## src/rtl/mem_arb_pkg.sv

```systemverilog
// Shared types for the unified memory arbiter: FSM states, grant owner and
// the width of the access-latency counter.
package mem_arb_pkg;

    typedef enum logic [1:0] {
        IDLE,
        BUSY,
        DONE
    } state_e;

    typedef enum logic {
        GNT_IF,
        GNT_D
    } grant_e;

    localparam int LATENCY_W = 4;

endpackage

```

## src/rtl/mem_arb_starve_ctr.sv

```systemverilog
// Saturating count of data grants won while a fetch was waiting; raises
// forceFetch once the fetch has been passed over MAX_STARVE times in a row.
module mem_arb_starve_ctr #(
    parameter int MAX_STARVE = 3
) (
    input  logic clk,
    input  logic reset,
    input  logic grantD,
    input  logic grantIf,
    input  logic ifReq,
    output logic forceFetch
);

    localparam int CW = $clog2(MAX_STARVE + 1);

    logic [CW-1:0] starveCnt;

    // A fetch grant, or a data grant with no fetch waiting, ends the streak.
    always_ff @(posedge clk or negedge reset) begin
        if (!reset) begin
            starveCnt <= '0;
        end else if (grantIf || (grantD && !ifReq)) begin
            starveCnt <= '0;
        end else if (grantD && starveCnt != CW'(MAX_STARVE)) begin
            starveCnt <= starveCnt + 1'b1;
        end
    end

    assign forceFetch = (starveCnt == CW'(MAX_STARVE));

endmodule

```

## src/rtl/unified_mem_arbiter.sv

```systemverilog
// Shares one fixed-latency single-ported memory between fetch and data ports.
// Define MEM_ARB_STARVE_GUARD_EN to let a starved fetch override data priority.
module unified_mem_arbiter
    import mem_arb_pkg::*;
#(
    parameter int DATA_WIDTH = 32,
    parameter int LATENCY    = 2,
    parameter int MAX_STARVE = 3
) (
    input  logic                  clk,
    input  logic                  reset,
    input  logic                  if_req,
    input  logic [DATA_WIDTH-1:0] if_addr,
    output logic [DATA_WIDTH-1:0] if_rdata,
    output logic                  if_ready,
    input  logic                  d_req,
    input  logic                  d_we,
    input  logic [DATA_WIDTH-1:0] d_addr,
    input  logic [DATA_WIDTH-1:0] d_wdata,
    output logic [DATA_WIDTH-1:0] d_rdata,
    output logic                  d_ready,
    output logic                  mem_en,
    output logic                  mem_we,
    output logic [DATA_WIDTH-1:0] mem_addr,
    output logic [DATA_WIDTH-1:0] mem_wdata,
    input  logic [DATA_WIDTH-1:0] mem_rdata
);

    if (LATENCY < 1 || LATENCY > 15 || MAX_STARVE < 1) begin : gBadConfig
        $error("unified_mem_arbiter: LATENCY must be 1..15 and MAX_STARVE >= 1");
    end

    state_e                state;
    grant_e                grant;
    logic [LATENCY_W-1:0]  cnt;
    logic                  latWe;
    logic [DATA_WIDTH-1:0] latAddr;
    logic [DATA_WIDTH-1:0] latWdata;
    logic                  forceFetch;
    logic                  grantD;
    logic                  grantIf;

    // Data is the older instruction, so it wins unless a starved fetch is forced.
    assign grantD  = (state == IDLE) && d_req && !(if_req && forceFetch);
    assign grantIf = (state == IDLE) && if_req && !grantD;

`ifdef MEM_ARB_STARVE_GUARD_EN
    mem_arb_starve_ctr #(
        .MAX_STARVE(MAX_STARVE)
    ) uStarveCtr (
        .clk       (clk),
        .reset     (reset),
        .grantD    (grantD),
        .grantIf   (grantIf),
        .ifReq     (if_req),
        .forceFetch(forceFetch)
    );
`else
    assign forceFetch = 1'b0;
`endif

    assign mem_addr  = latAddr;
    assign mem_wdata = latWdata;

    // DONE always sits between accesses so a request still high during its
    // ready cycle is dropped by the core before IDLE samples it again.
    always_ff @(posedge clk or negedge reset) begin
        if (!reset) begin
            state    <= IDLE;
            grant    <= GNT_IF;
            cnt      <= '0;
            latWe    <= 1'b0;
            latAddr  <= '0;
            latWdata <= '0;
            mem_en   <= 1'b0;
            mem_we   <= 1'b0;
            if_ready <= 1'b0;
            d_ready  <= 1'b0;
            if_rdata <= '0;
            d_rdata  <= '0;
        end else begin
            if_ready <= 1'b0;
            d_ready  <= 1'b0;
            case (state)
                IDLE: begin
                    if (grantD) begin
                        grant    <= GNT_D;
                        latWe    <= d_we;
                        latAddr  <= d_addr;
                        latWdata <= d_wdata;
                        mem_we   <= d_we;
                    end else if (grantIf) begin
                        grant    <= GNT_IF;
                        latWe    <= 1'b0;
                        latAddr  <= if_addr;
                        latWdata <= '0;
                        mem_we   <= 1'b0;
                    end
                    if (grantD || grantIf) begin
                        cnt    <= LATENCY_W'(LATENCY - 1);
                        mem_en <= 1'b1;
                        state  <= BUSY;
                    end
                end
                BUSY: begin
                    if (cnt != '0) begin
                        cnt <= cnt - 1'b1;
                    end else begin
                        if (grant == GNT_D) begin
                            d_ready <= 1'b1;
                            if (!latWe) begin
                                d_rdata <= mem_rdata;
                            end
                        end else begin
                            if_ready <= 1'b1;
                            if_rdata <= mem_rdata;
                        end
                        mem_en <= 1'b0;
                        mem_we <= 1'b0;
                        state  <= DONE;
                    end
                end
                DONE: begin
                    state <= IDLE;
                end
                default: begin
                    state <= IDLE;
                end
            endcase
        end
    end

endmodule

```

## config.mk

```make
export PLATFORM = ihp-sg13g2
export DESIGN_NAME = unified_mem_arbiter
export DESIGN_NICKNAME = d
export VERILOG_FILES = /design/src/rtl/mem_arb_pkg.sv /design/src/rtl/mem_arb_starve_ctr.sv /design/src/rtl/unified_mem_arbiter.sv
export SDC_FILE = /design/constraint.sdc
export NUM_CORES = 1
export LEC_CHECK = 0
export ABC_AREA = 1
export BUFFER_PORTS_ARGS = -buffer_cell sg13g2_buf_2
export CAP_MARGIN = 20
export CORE_MARGIN = 20
export CORE_UTILIZATION = 30
export CTS_BUF_LIST = sg13g2_buf_4 sg13g2_buf_8
export DETAILED_ROUTE_END_ITERATION = 8
export GPL_TIMING_DRIVEN = 0
export SETUP_SLACK_MARGIN = 0.05
export SLEW_MARGIN = 20
export SYNTH_ARGS = -nofsm -noshare
export SYNTH_HDL_FRONTEND = slang
export SYNTH_HIERARCHICAL = 1
export SYNTH_SLANG_ARGS = --single-unit
```

## constraint.sdc

```tcl
create_clock -name clk -period 1.4 [get_ports clk]
set_input_delay 0.35 -clock clk [delete_from_list [all_inputs] [get_ports clk]]
set_output_delay 0.35 -clock clk [all_outputs]
set_load 0.02 [all_outputs]
```

==> results_dict.tcl, run 1 <==
set metrics [dict create \
    outcome "finished, violations left" \
    violations "max-fanout violations" \
    powerDensity_mw_per_mm2 1204 \
    ctsRootBufferMaster "buf_8" \
    syn_area_mm2 0.01091 \
    clockBufferDepth 3 \
    initial_core_util_pct 30.92 \
    syn_nets 776 \
    critPathSlowestCell "dfrbpq_1" \
    critical_path.endpoint_type "flip-flop" \
    worst_slack_ps 118.4 \
    critPathMaxStageDelay_ps 200 \
    cp_max_fo 8 \
    ir_worst_vdd_mv 21.34 \
    diodes 0 \
    wl_metal4_um 697 \
    core_mm2 0.03530 \
    start_kind "flip-flop" \
    die_w_um 230.7 \
    drv_fanout 1 \
    cp.required_ps 1580 \
    syn_inst 643 \
    drive_above_1_share_pct 35.00 \
    synth.top_cells.by_area "dfrbpq_1 (63%), nand2_1 (12%), o21ai_1 (6.0%)" \
    numPlacedInstances 969 \
    hold_viol 0 \
    path_clk_slew_ps 30 \
    min_path_cells 3 \
    cellLeakagePower_nw 1365 \
    rr_endpoint "d_rdata[20]" \
    port_buffers 264 \
    r2r_cells 10 \
    utilization_pct 42.91 \
    dp_slack_ps -350.4 \
    r2r-start "cnt[0]" \
    antenna_found_initial 0 \
    dpl.hpwl_um 25270 \
    yosysTopAreaCell "dfrbpq_1" \
    clock.fmax_mhz 780.3 \
    avgSynthCellArea_um2 16.97 \
    wl_metal2_um 14490 \
    final_cells 1037 \
    ant_nets 0 \
    cts_buffers 49 \
    wl_per_cell_um 30.22 \
    finalSetupViolations 0 \
    rsz0062_at_grt "yes" \
    cts_tree "done" \
    rows 49 \
    dr_wl_metal3_um 16150 \
    die-area_mm2 0.05324 \
    cts.sinks 140 \
    crit_path_cell_trace "nor2_2 > nand3_1 > buf_1 > buf_1 > nor3_2 > buf_8 > buf_8 > buf_4 > nand3_1 > nand2_1" \
    route.detailed.drc 0 \
    final_nets 1160 \
    yosys.cell_types.count 15 \
    fill_cells 2161 \
    ys_ff_latch 140 \
    grt_pass1_vias 5901 \
    post-route-period-util_pct 91.54 \
    pin_count 265 \
    vias_per_cell 5.346 \
    gp_congestion 0.6132 \
    multiInputGateArea_mm2 0.002963 \
    rrSetupSlack_ps 120 \
    track_usage_pct 7.738 \
    hold_class "in -> reg" \
    drt_iter0_drc 243 \
    clkLatencyLatePin_ps 300 \
    synth_top_area_share_pct 62.85 \
    nWellTaps 0 \
    hold_start "d_addr[19]" \
    htree_levels 5 \
    grt_max_degree 17 \
    hold_ws_ps 222.2 \
    worstHoldEndpoint "mem_addr[19]" \
    vias 5544 \
    regArea_mm2 0.006858 \
    relSlewSlack_pct 89.77 \
    drv_cap 0 \
    worstMarginPinSlew_ps 256.4 \
    crit_type "reg -> reg" \
    grt_pass1_wl_um 45880 \
    yosys_warnings 3 \
    area.growth.synth_to_final_pct 38.77 \
    drv_slew 0 \
    die_h_um 230.7 \
    drt_first_pass_iters 4 \
    wl_um 31340 \
    finalClockSkew_ps 4.329 \
    overflow 0 \
    ys_seq_area_share_pct 62.85 \
    min_period_ps 1282 \
    cp.arrival_ps 1460 \
]
## critical path, delay by kind of cell, from the launching register on
kind,cells,cell delay (ps)
AND/OR/NAND/NOR,5,480
buffers and inverters,5,470
flip-flops,1,200
## synthesized netlist by cell type
master and instances:
a21oi_1 35, a22oi_1 32, buf_1 23, buf_2 4, buf_4 1, buf_8 12
dfrbpq_1 140, inv_1 110, nand2_1 173, nand2_2 1, nand3_1 35, nor2_1 2
nor2_2 2, nor3_2 1, o21ai_1 72
## where the power goes
part / internal [mW] / switching (mW)
sequential: 8.02 / 0.608
combinational: 2.19 / 3.51
clock: 2.58 / 1.33
total: 12.8 / 5.45
## how the worst max path moves through the flow
stage	startpoint	to	slack, ps
4_1_cts	cnt[0]	if_rdata[22]	50
3_5_place_dp	reset	mem_wdata[15]	-350
3_3_place_gp	reset	mem_wdata[12]	-1010
5_1_grt	cnt[0]	d_rdata[4]	40
6_report	cnt[0]	d_rdata[20]	120
2_1_floorplan	d_req	cnt[0]	350
## state kept, by name, summed over array words and instances (netlist names)
signal and flops:
mem_en 1, mem_we 1, mem_addr 32, cnt 4, state 2, latWe 1, grant 1, if_ready 1
d_ready 1, mem_wdata 32, if_rdata 32, d_rdata 32
## layout make-up
class	count	share of cell area (%)
Clock inverter	12	0.4313
Clock buffer	49	7.631
Timing Repair Buffer	333	19.83
Sequential cell	140	45.29
Inverter	110	3.954
Multi-Input combinational cell	353	19.56
Buffer	40	3.307
## placed cells by master (no fill, tap or decap)
cell type and count:
a21oi_1 35, a22oi_1 32, buf_1 65, buf_2 286
buf_4 9, buf_8 62, dfrbpq_1 140, inv_1 122
nand2_1 172, nand2_2 2, nand3_1 35, nor2_1 1
nor2_2 3, nor3_2 1, o21ai_1 72
## per-stage QoR
| step | cell area, µm² | power [mW] | setup TNS, ps |
|---|---|---|---|
| 2_1_floorplan | 10910 | 11.52 | 0 |
| 3_3_place_gp | 13310 | 13.91 | -130300 |
| 3_5_place_dp | 13760 | 14.24 | -17960 |
| 4_1_cts | 15060 | 18.24 | 0 |
| 5_1_grt | 15140 | 19.16 | 0 |
| 6_report | 15140 | 18.24 | 0 |
## layer usage
layer	vias to the layer above	share of wire [%]	global-route usage, %
Metal2	2533	46	17.11
Metal1	2926	-	-
Metal3	85	52	14.09
Metal5	-	0	0
Metal4	0	2.2	0
## repair_timing
action                                  4_1_cts  5_1_grt
hold buffers                                  0        0
pin swaps                                     3        4
resized for setup                            13       23
setup buffers                                 6        1
cloned                                        0        0
endpoints found under the setup margin       88       91
## logic make-up (layout without fill, tap and decap cells)
logic type | after synthesis | in the layout | share of synthesized area [%]
flip-flops | 140 | 140 | 62.85
buffers and inverters | 150 | 544 | 10.08
AND/OR/NAND/NOR | 214 | 214 | 15.00
AO/OA/AOI/OAI | 139 | 139 | 12.08
Note: power is estimated with default switching activity, not from simulation.
==> inputs of run 2 (changes only) <==
--- a/config.mk
+++ b/config.mk
@@ -5,7 +5,6 @@
 export SDC_FILE = /design/constraint.sdc
 export NUM_CORES = 1
 export LEC_CHECK = 0
-export ABC_AREA = 1
 export BUFFER_PORTS_ARGS = -buffer_cell sg13g2_buf_2
 export CAP_MARGIN = 20
 export CORE_MARGIN = 20
==> run 2 against run 1 <==
The run still ends with max-fanout violations unresolved. Clock power barely moved. Register-to-register slack better by 20 ps. Critical path type is now in -> async. Sequential share of layout area fell by 1.1 points. Sequential power up 0.7%. Design area is 2.6% higher. Total power is 2.2% higher. Largest cell class unchanged. Clock skew grew 1.7 ps.
==> results_dict.tcl, run 2 <==
set metrics [dict create \
    outcome "finished, violations left" \
    violations "max-fanout violations" \
    drive_above_1_share_pct 37.19 \
    die_w_um 235.2 \
    vias_per_cell 5.732 \
    fill_cells 2252 \
    hold_viol 0 \
    rr_endpoint "d_rdata[25]" \
    pin_count 265 \
    endpoint "if_rdata[21]" \
    grt_pass1_wl_um 46540 \
    worstMarginPinSlew_ps 409.7 \
    yosysMostFrequentCell "dfrbpq_1" \
    drv_slew 0 \
    synth.top_cells.by_area "dfrbpq_1 (60%), mux2_1 (10%), o21ai_1 (5.6%)" \
    core_mm2 0.03683 \
    rrSetupSlack_ps 140 \
    pwr-share-clk_pct 21.1 \
    fin_area_mm2 0.01553 \
    diodes 0 \
    p_int_mw 13.29 \
    cts.sinks 140 \
    wl_um 32360 \
    yosys_warnings 3 \
    numPlacedInstances 905 \
    path_clk_slew_ps 30 \
    ctsRootBufferMaster "buf_8" \
    critPathSlowestCell "buf_1" \
    regArea_mm2 0.006858 \
    drt_first_pass_iters 4 \
    cp_max_fo 8 \
    switching_share_pct 28.71 \
    synth_top_area_share_pct 60.02 \
    drv_cap 0 \
    route.detailed.drc 0 \
    crit_path_cell_trace "buf_2 > buf_1 > buf_1 > buf_1 > buf_2 > buf_2" \
    path_depth 6 \
    r2r_cells 8 \
    min_path_cells 3 \
    grt_pass1_vias 5925 \
    rsz0062_at_grt "yes" \
    dpl_cell_area_mm2 0.01426 \
    finalSetupViolations 0 \
    rows 50 \
    cp.required_ps 1550 \
    clock.fmax_mhz 782.0 \
    r2r-start "cnt[0]" \
    gp_congestion 0.5448 \
    yosysTopAreaCell "dfrbpq_1" \
    utilization_pct 42.17 \
    min_period_ps 1279 \
    die-area_mm2 0.05530 \
    layout_common_cells "buf_2 (291), dfrbpq_1 (140), inv_1 (81)" \
    track_usage_pct 7.595 \
    initial_core_util_pct 31.02 \
    p_comb_share_pct 32.4 \
    switchingPower_mw 5.351 \
    crit_type "in -> async" \
    relSlewSlack_pct 83.66 \
    cellLeakagePower_nw 1438 \
    drv_fanout 1 \
    die_h_um 235.2 \
    start_kind "input pin" \
    finalClockSkew_ps 5.998 \
    clockBufferDepth 3 \
    final_cells 968 \
    vias 5549 \
    ir_worst_vdd_mv 10.81 \
    syn_inst 580 \
    synth_flop_cell "dfrbpq_1" \
    multiInputGateArea_mm2 0.003701 \
    ys_ff_latch 140 \
    cts_tree "done" \
    cts_buffers 49 \
    wl_per_cell_um 33.43 \
    syn_area_mm2 0.01143 \
    grt_max_degree 17 \
    crit_buf_inv 6 \
    final_nets 1091 \
    cp.arrival_ps 1430 \
    path_delay_family "buffers and inverters" \
    nWellTaps 0 \
    powerDensity_mw_per_mm2 1200 \
    port_buffers 262 \
    syn_nets 713 \
    yosys.cell_types.count 26 \
    critical_path.endpoint_type "asynchronous set/reset pin" \
    antenna_found_initial 0 \
    ys_seq_area_share_pct 60.02 \
    overflow 0 \
    ant_nets 0 \
    area.growth.synth_to_final_pct 35.93 \
    avgSynthCellArea_um2 19.70 \
    drt_iter0_drc 314 \
    critPathMaxStageDelay_ps 210 \
    hold_class "in -> reg" \
    post-route-period-util_pct 91.34 \
    final_common_cell "buf_2" \
    tns_ps 0 \
    htree_levels 5 \
    seqPwrFrac_pct 46.5 \
    hold_ws_ps 214.7 \
    clkLatencyLatePin_ps 300 \
    synth_commonest_cells "dfrbpq_1 (140), o21ai_1 (71), inv_1 (69), mux2_1 (65), nor2_1 (38)" \
    dpl.hpwl_um 25960 \
    crit_start "reset" \
]
run 2: cell types whose count changed in the layout (fill, tap and decap cells not counted), sizes merged, moves of 30 or more:
| cell | change |
|---|---|
| a21oi | -34 |
| a221oi | +32 |
| a22oi | -30 |
| inv | -41 |
| mux2 | +65 |
| nand2 | -172 |
| nand2b | +34 |
| nor2 | +36 |
| or2 | +35 |
run 2: cell type report:
cell class,count,share of cell area [%]
buffer,43,3.166
multi-input combinational,328,23.83
timing repair buffer,327,18.57
clock inverter,12,0.4205
sequential,140,44.15
inverter,69,2.418
clock buffer,49,7.441
run 2: how the worst min path moves through the flow:
stage / startpoint / to / slack, ps
global route: d_wdata[28] / mem_wdata[28] / 180
floorplan: grant / d_ready / 270
CTS: d_wdata[30] / mem_wdata[30] / 190
global placement: mem_wdata[12] / mem_wdata[12] / 290
finish: d_wdata[24] / mem_wdata[24] / 210
detailed placement: mem_wdata[2] / mem_wdata[2] / 290
run 2: per-stage QoR:
stage / power, mW / worst slack [ps]
after floorplan: 12.05 / 403.4
after global placement: 14.48 / -997.7
final: 18.64 / 121.2
after global routing: 19.56 / 38.29
after detailed placement: 14.75 / -377.5
after CTS: 18.72 / 54.04
run 2: logic make-up (layout without fill, tap and decap cells):
| logic type | after synthesis | count (layout) | share of synthesized area [%] |
|---|---|---|---|
| simple gates | 156 | 156 | 11.99 |
| compound gates | 107 | 107 | 10.08 |
| mux | 65 | 65 | 10.32 |
| flops | 140 | 140 | 60.02 |
| buf+inv | 112 | 500 | 7.590 |
run 2: timing repair:
action	in CTS	in global routing
endpoints found under the setup margin	40	97
setup buffers	0	2
gates resized for setup	6	10
hold endpoints to repair	0	0
hold buffers	0	0
pin swaps	0	2
run 2: worst reg2reg max path, delay by kind of cell, from the launching register on:
family	cells	stage delay [ps]
muxes	1	160
buffers and inverters	5	560
DFF	1	170
and+or+nand+nor	2	260
run 2: per-layer routing:
| layer | vias to the layer above | GRT usage, % | routed length, µm |
|---|---|---|---|
| Metal5 | - | 0 | 0 |
| Metal4 | 0 | 0.2063 | 946 |
| Metal3 | 98 | 11.87 | 14060 |
| Metal2 | 2604 | 19.11 | 17360 |
| Metal1 | 2847 | - | - |
run 2: power groups by stage:
| stage | logic (mW) | clock network, mW | registers, mW |
|---|---|---|---|
| floorplan | 2.43 | 0 | 9.62 |
| global placement | 5.78 | 0 | 8.70 |
| detailed placement | 6.04 | 0 | 8.70 |
| CTS | 6.05 | 3.98 | 8.70 |
| global route | 6.53 | 4.19 | 8.84 |
| finish | 6.03 | 3.93 | 8.68 |
==> inputs of run 3 (changes only) <==
--- a/config.mk
+++ b/config.mk
@@ -10,8 +10,10 @@
 export CORE_MARGIN = 20
 export CORE_UTILIZATION = 30
 export CTS_BUF_LIST = sg13g2_buf_4 sg13g2_buf_8
+export CTS_CLUSTER_SIZE = 7
 export DETAILED_ROUTE_END_ITERATION = 8
 export GPL_TIMING_DRIVEN = 0
+export RECOVER_POWER = 50
 export SETUP_SLACK_MARGIN = 0.05
 export SLEW_MARGIN = 20
 export SYNTH_ARGS = -nofsm -noshare
==> run 3 against run 2 <==
The run still ends with max-fanout violations unresolved. Sequential power about the same. Global-route usage unchanged. Wire length down 0.61%. Combinational power is 3.8% lower. Fmax grew 1.1%. Hold slack got worse by 0.70 ps. Sequential cell count unchanged. Total power decreased by 1.3%. Utilization decreased by 0.43 points.
==> results_dict.tcl, run 3 (synthesized netlist as in run 2, its figures left out) <==
set metrics [dict create \
    grt_pass1_vias 5925 \
    nWellTaps 0 \
    final_nets 1091 \
    rrSetupSlack_ps 140 \
    vias 5576 \
    dpl.hpwl_um 25960 \
    finalClockSkew_ps 5.768 \
    violations "max-fanout violations" \
    min_path_cells 3 \
    cellLeakagePower_nw 1436 \
    critical_path.endpoint_type "asynchronous set/reset pin" \
    seqPwrFrac_pct 47.1 \
    ant_nets 0 \
    cp.arrival_ps 1410 \
    switching_share_pct 29.01 \
    die-area_mm2 0.05530 \
    drv_slew 0 \
    p_int_mw 13.05 \
    hold_class "in -> reg" \
    clock.fmax_mhz 790.4 \
    rows 50 \
    wl_metal2_um 17430 \
    outcome "finished, violations left" \
    grt_pass1_wl_um 46540 \
    postCtsHoldBufs 0 \
    layout_common_cells "buf_2 (203), buf_1 (152), dfrbpq_1 (140)" \
    route.detailed.drc 0 \
    cts_tree "done" \
    path_delay_family "buffers and inverters" \
    rsz0062_at_grt "yes" \
    start_kind "input pin" \
    drt_iter0_drc 290 \
    diodes 0 \
    totalPowerFinal_mw 18.39 \
    rr_endpoint "d_rdata[25]" \
    powerDensity_mw_per_mm2 1196 \
    critPathMaxStageDelay_ps 210 \
    cp.required_ps 1550 \
    crit_type "in -> async" \
    port_buffers 262 \
    pin_count 265 \
    area.growth.synth_to_final_pct 34.53 \
    clkLatencyLatePin_ps 300 \
    drv_fanout 1 \
    drive_above_1_share_pct 28.10 \
    ir_worst_vdd_mv 10.81 \
    min_period_ps 1265 \
    fin_area_mm2 0.01537 \
    final_common_cell "buf_2" \
    cp_max_fo 8 \
    core_mm2 0.03683 \
    track_usage_pct 7.595 \
    drv_cap 0 \
    r2r_cells 8 \
    pwr-share-clk_pct 21.4 \
    fill_cells 2305 \
    path_clk_slew_ps 20 \
    worstMarginPinSlew_ps 407.5 \
    drt_first_pass_iters 4 \
    grt_max_degree 17 \
    r2r-start "cnt[0]" \
    wl_per_cell_um 33.23 \
    cts.sinks 140 \
    critPathSlowestCell "buf_1" \
    clockBufferDepth 3 \
    htree_levels 5 \
    ctsRootBufferMaster "buf_8" \
    vias_per_cell 5.760 \
    crit_path_cell_trace "buf_2 > buf_1 > buf_1 > buf_1 > buf_2 > buf_2" \
    post-route-period-util_pct 90.37 \
    finalSetupViolations 0 \
    dr_wl_metal3_um 13980 \
    gp_congestion 0.5448 \
    hold_viol 0 \
    switchingPower_mw 5.335 \
    crit_buf_inv 6 \
    cts_buffers 49 \
    antenna_found_initial 0 \
    die_h_um 235.2 \
    wl_um 32160 \
    initial_core_util_pct 31.02 \
    hold_start "d_wdata[2]" \
    overflow 0 \
    wl_metal4_um 756 \
    die_w_um 235.2 \
    worstHoldEndpoint "mem_wdata[2]" \
    relSlewSlack_pct 83.75 \
    p_comb_share_pct 31.6 \
    dpl_cell_area_mm2 0.01426 \
]
## run 3: power groups by stage
| stage | Clock (mW) | Combinational, mW | Sequential [mW] |
|---|---|---|---|
| floorplan | 0 | 2.43 | 9.62 |
| global placement | 0 | 5.78 | 8.70 |
| detailed placement | 0 | 6.04 | 8.70 |
| CTS | 3.98 | 6.05 | 8.70 |
| global route | 4.19 | 6.31 | 8.82 |
| finish | 3.93 | 5.80 | 8.65 |
## run 3: per-stage QoR
stage	hold WS [ps]	std cells	worst slack [ps]	setup TNS (ps)	utilization, %
finish	214.0	968	134.8	0	41.74
global route	179.3	968	27.45	0	41.74
CTS	190.0	966	54.04	0	42.06
detailed placement	288.8	905	-377.5	-9993	38.72
global placement	285.9	842	-997.7	-129630	37.48
floorplan	272.9	580	403.4	0	-
## run 3: what timing repair did
item	in CTS	in global routing
setup endpoints to repair	40	97
pin swaps	0	2
setup buffers	0	2
endpoints found under the hold margin	0	0
resized for setup	6	10
## run 3: tightest hold or removal path: stages
cell	delay (ps)
buf_2	60
nand3_1	30
o21ai_1	40
## run 3: cell type report
| cell class | count | area, µm² | area share [%] |
|---|---|---|---|
| clock buffer | 49 | 1156 | 7.518 |
| inverter | 69 | 375.6 | 2.443 |
| buffer | 43 | 489.9 | 3.187 |
| sequential | 140 | 6858 | 44.61 |
| multi-input combinational | 328 | 3701 | 24.08 |
| timing repair buffer | 327 | 2727 | 17.74 |
| clock inverter | 12 | 65.32 | 0.4249 |
## run 3: how the worst max path moves through the flow
stage	from	end	slack, ps	cells after the start
after CTS	cnt[0]	if_rdata[11]	50	8
after global placement	reset	mem_addr[15]	-1000	1
after floorplan	if_req	mem_addr[13]	400	6
final	reset	d_rdata[24]	130	6
after global routing	state[0]	mem_addr[18]	30	7
after detailed placement	reset	if_rdata[21]	-380	6
## run 3: layer usage
metal   part of all wire (%)  track usage, %  up-vias
Metal1                     -               -     2846
Metal2                    54           19.11     2629
Metal3                    43           11.87      101
Metal4                   2.4          0.2063        0
Metal5                     0               0        -
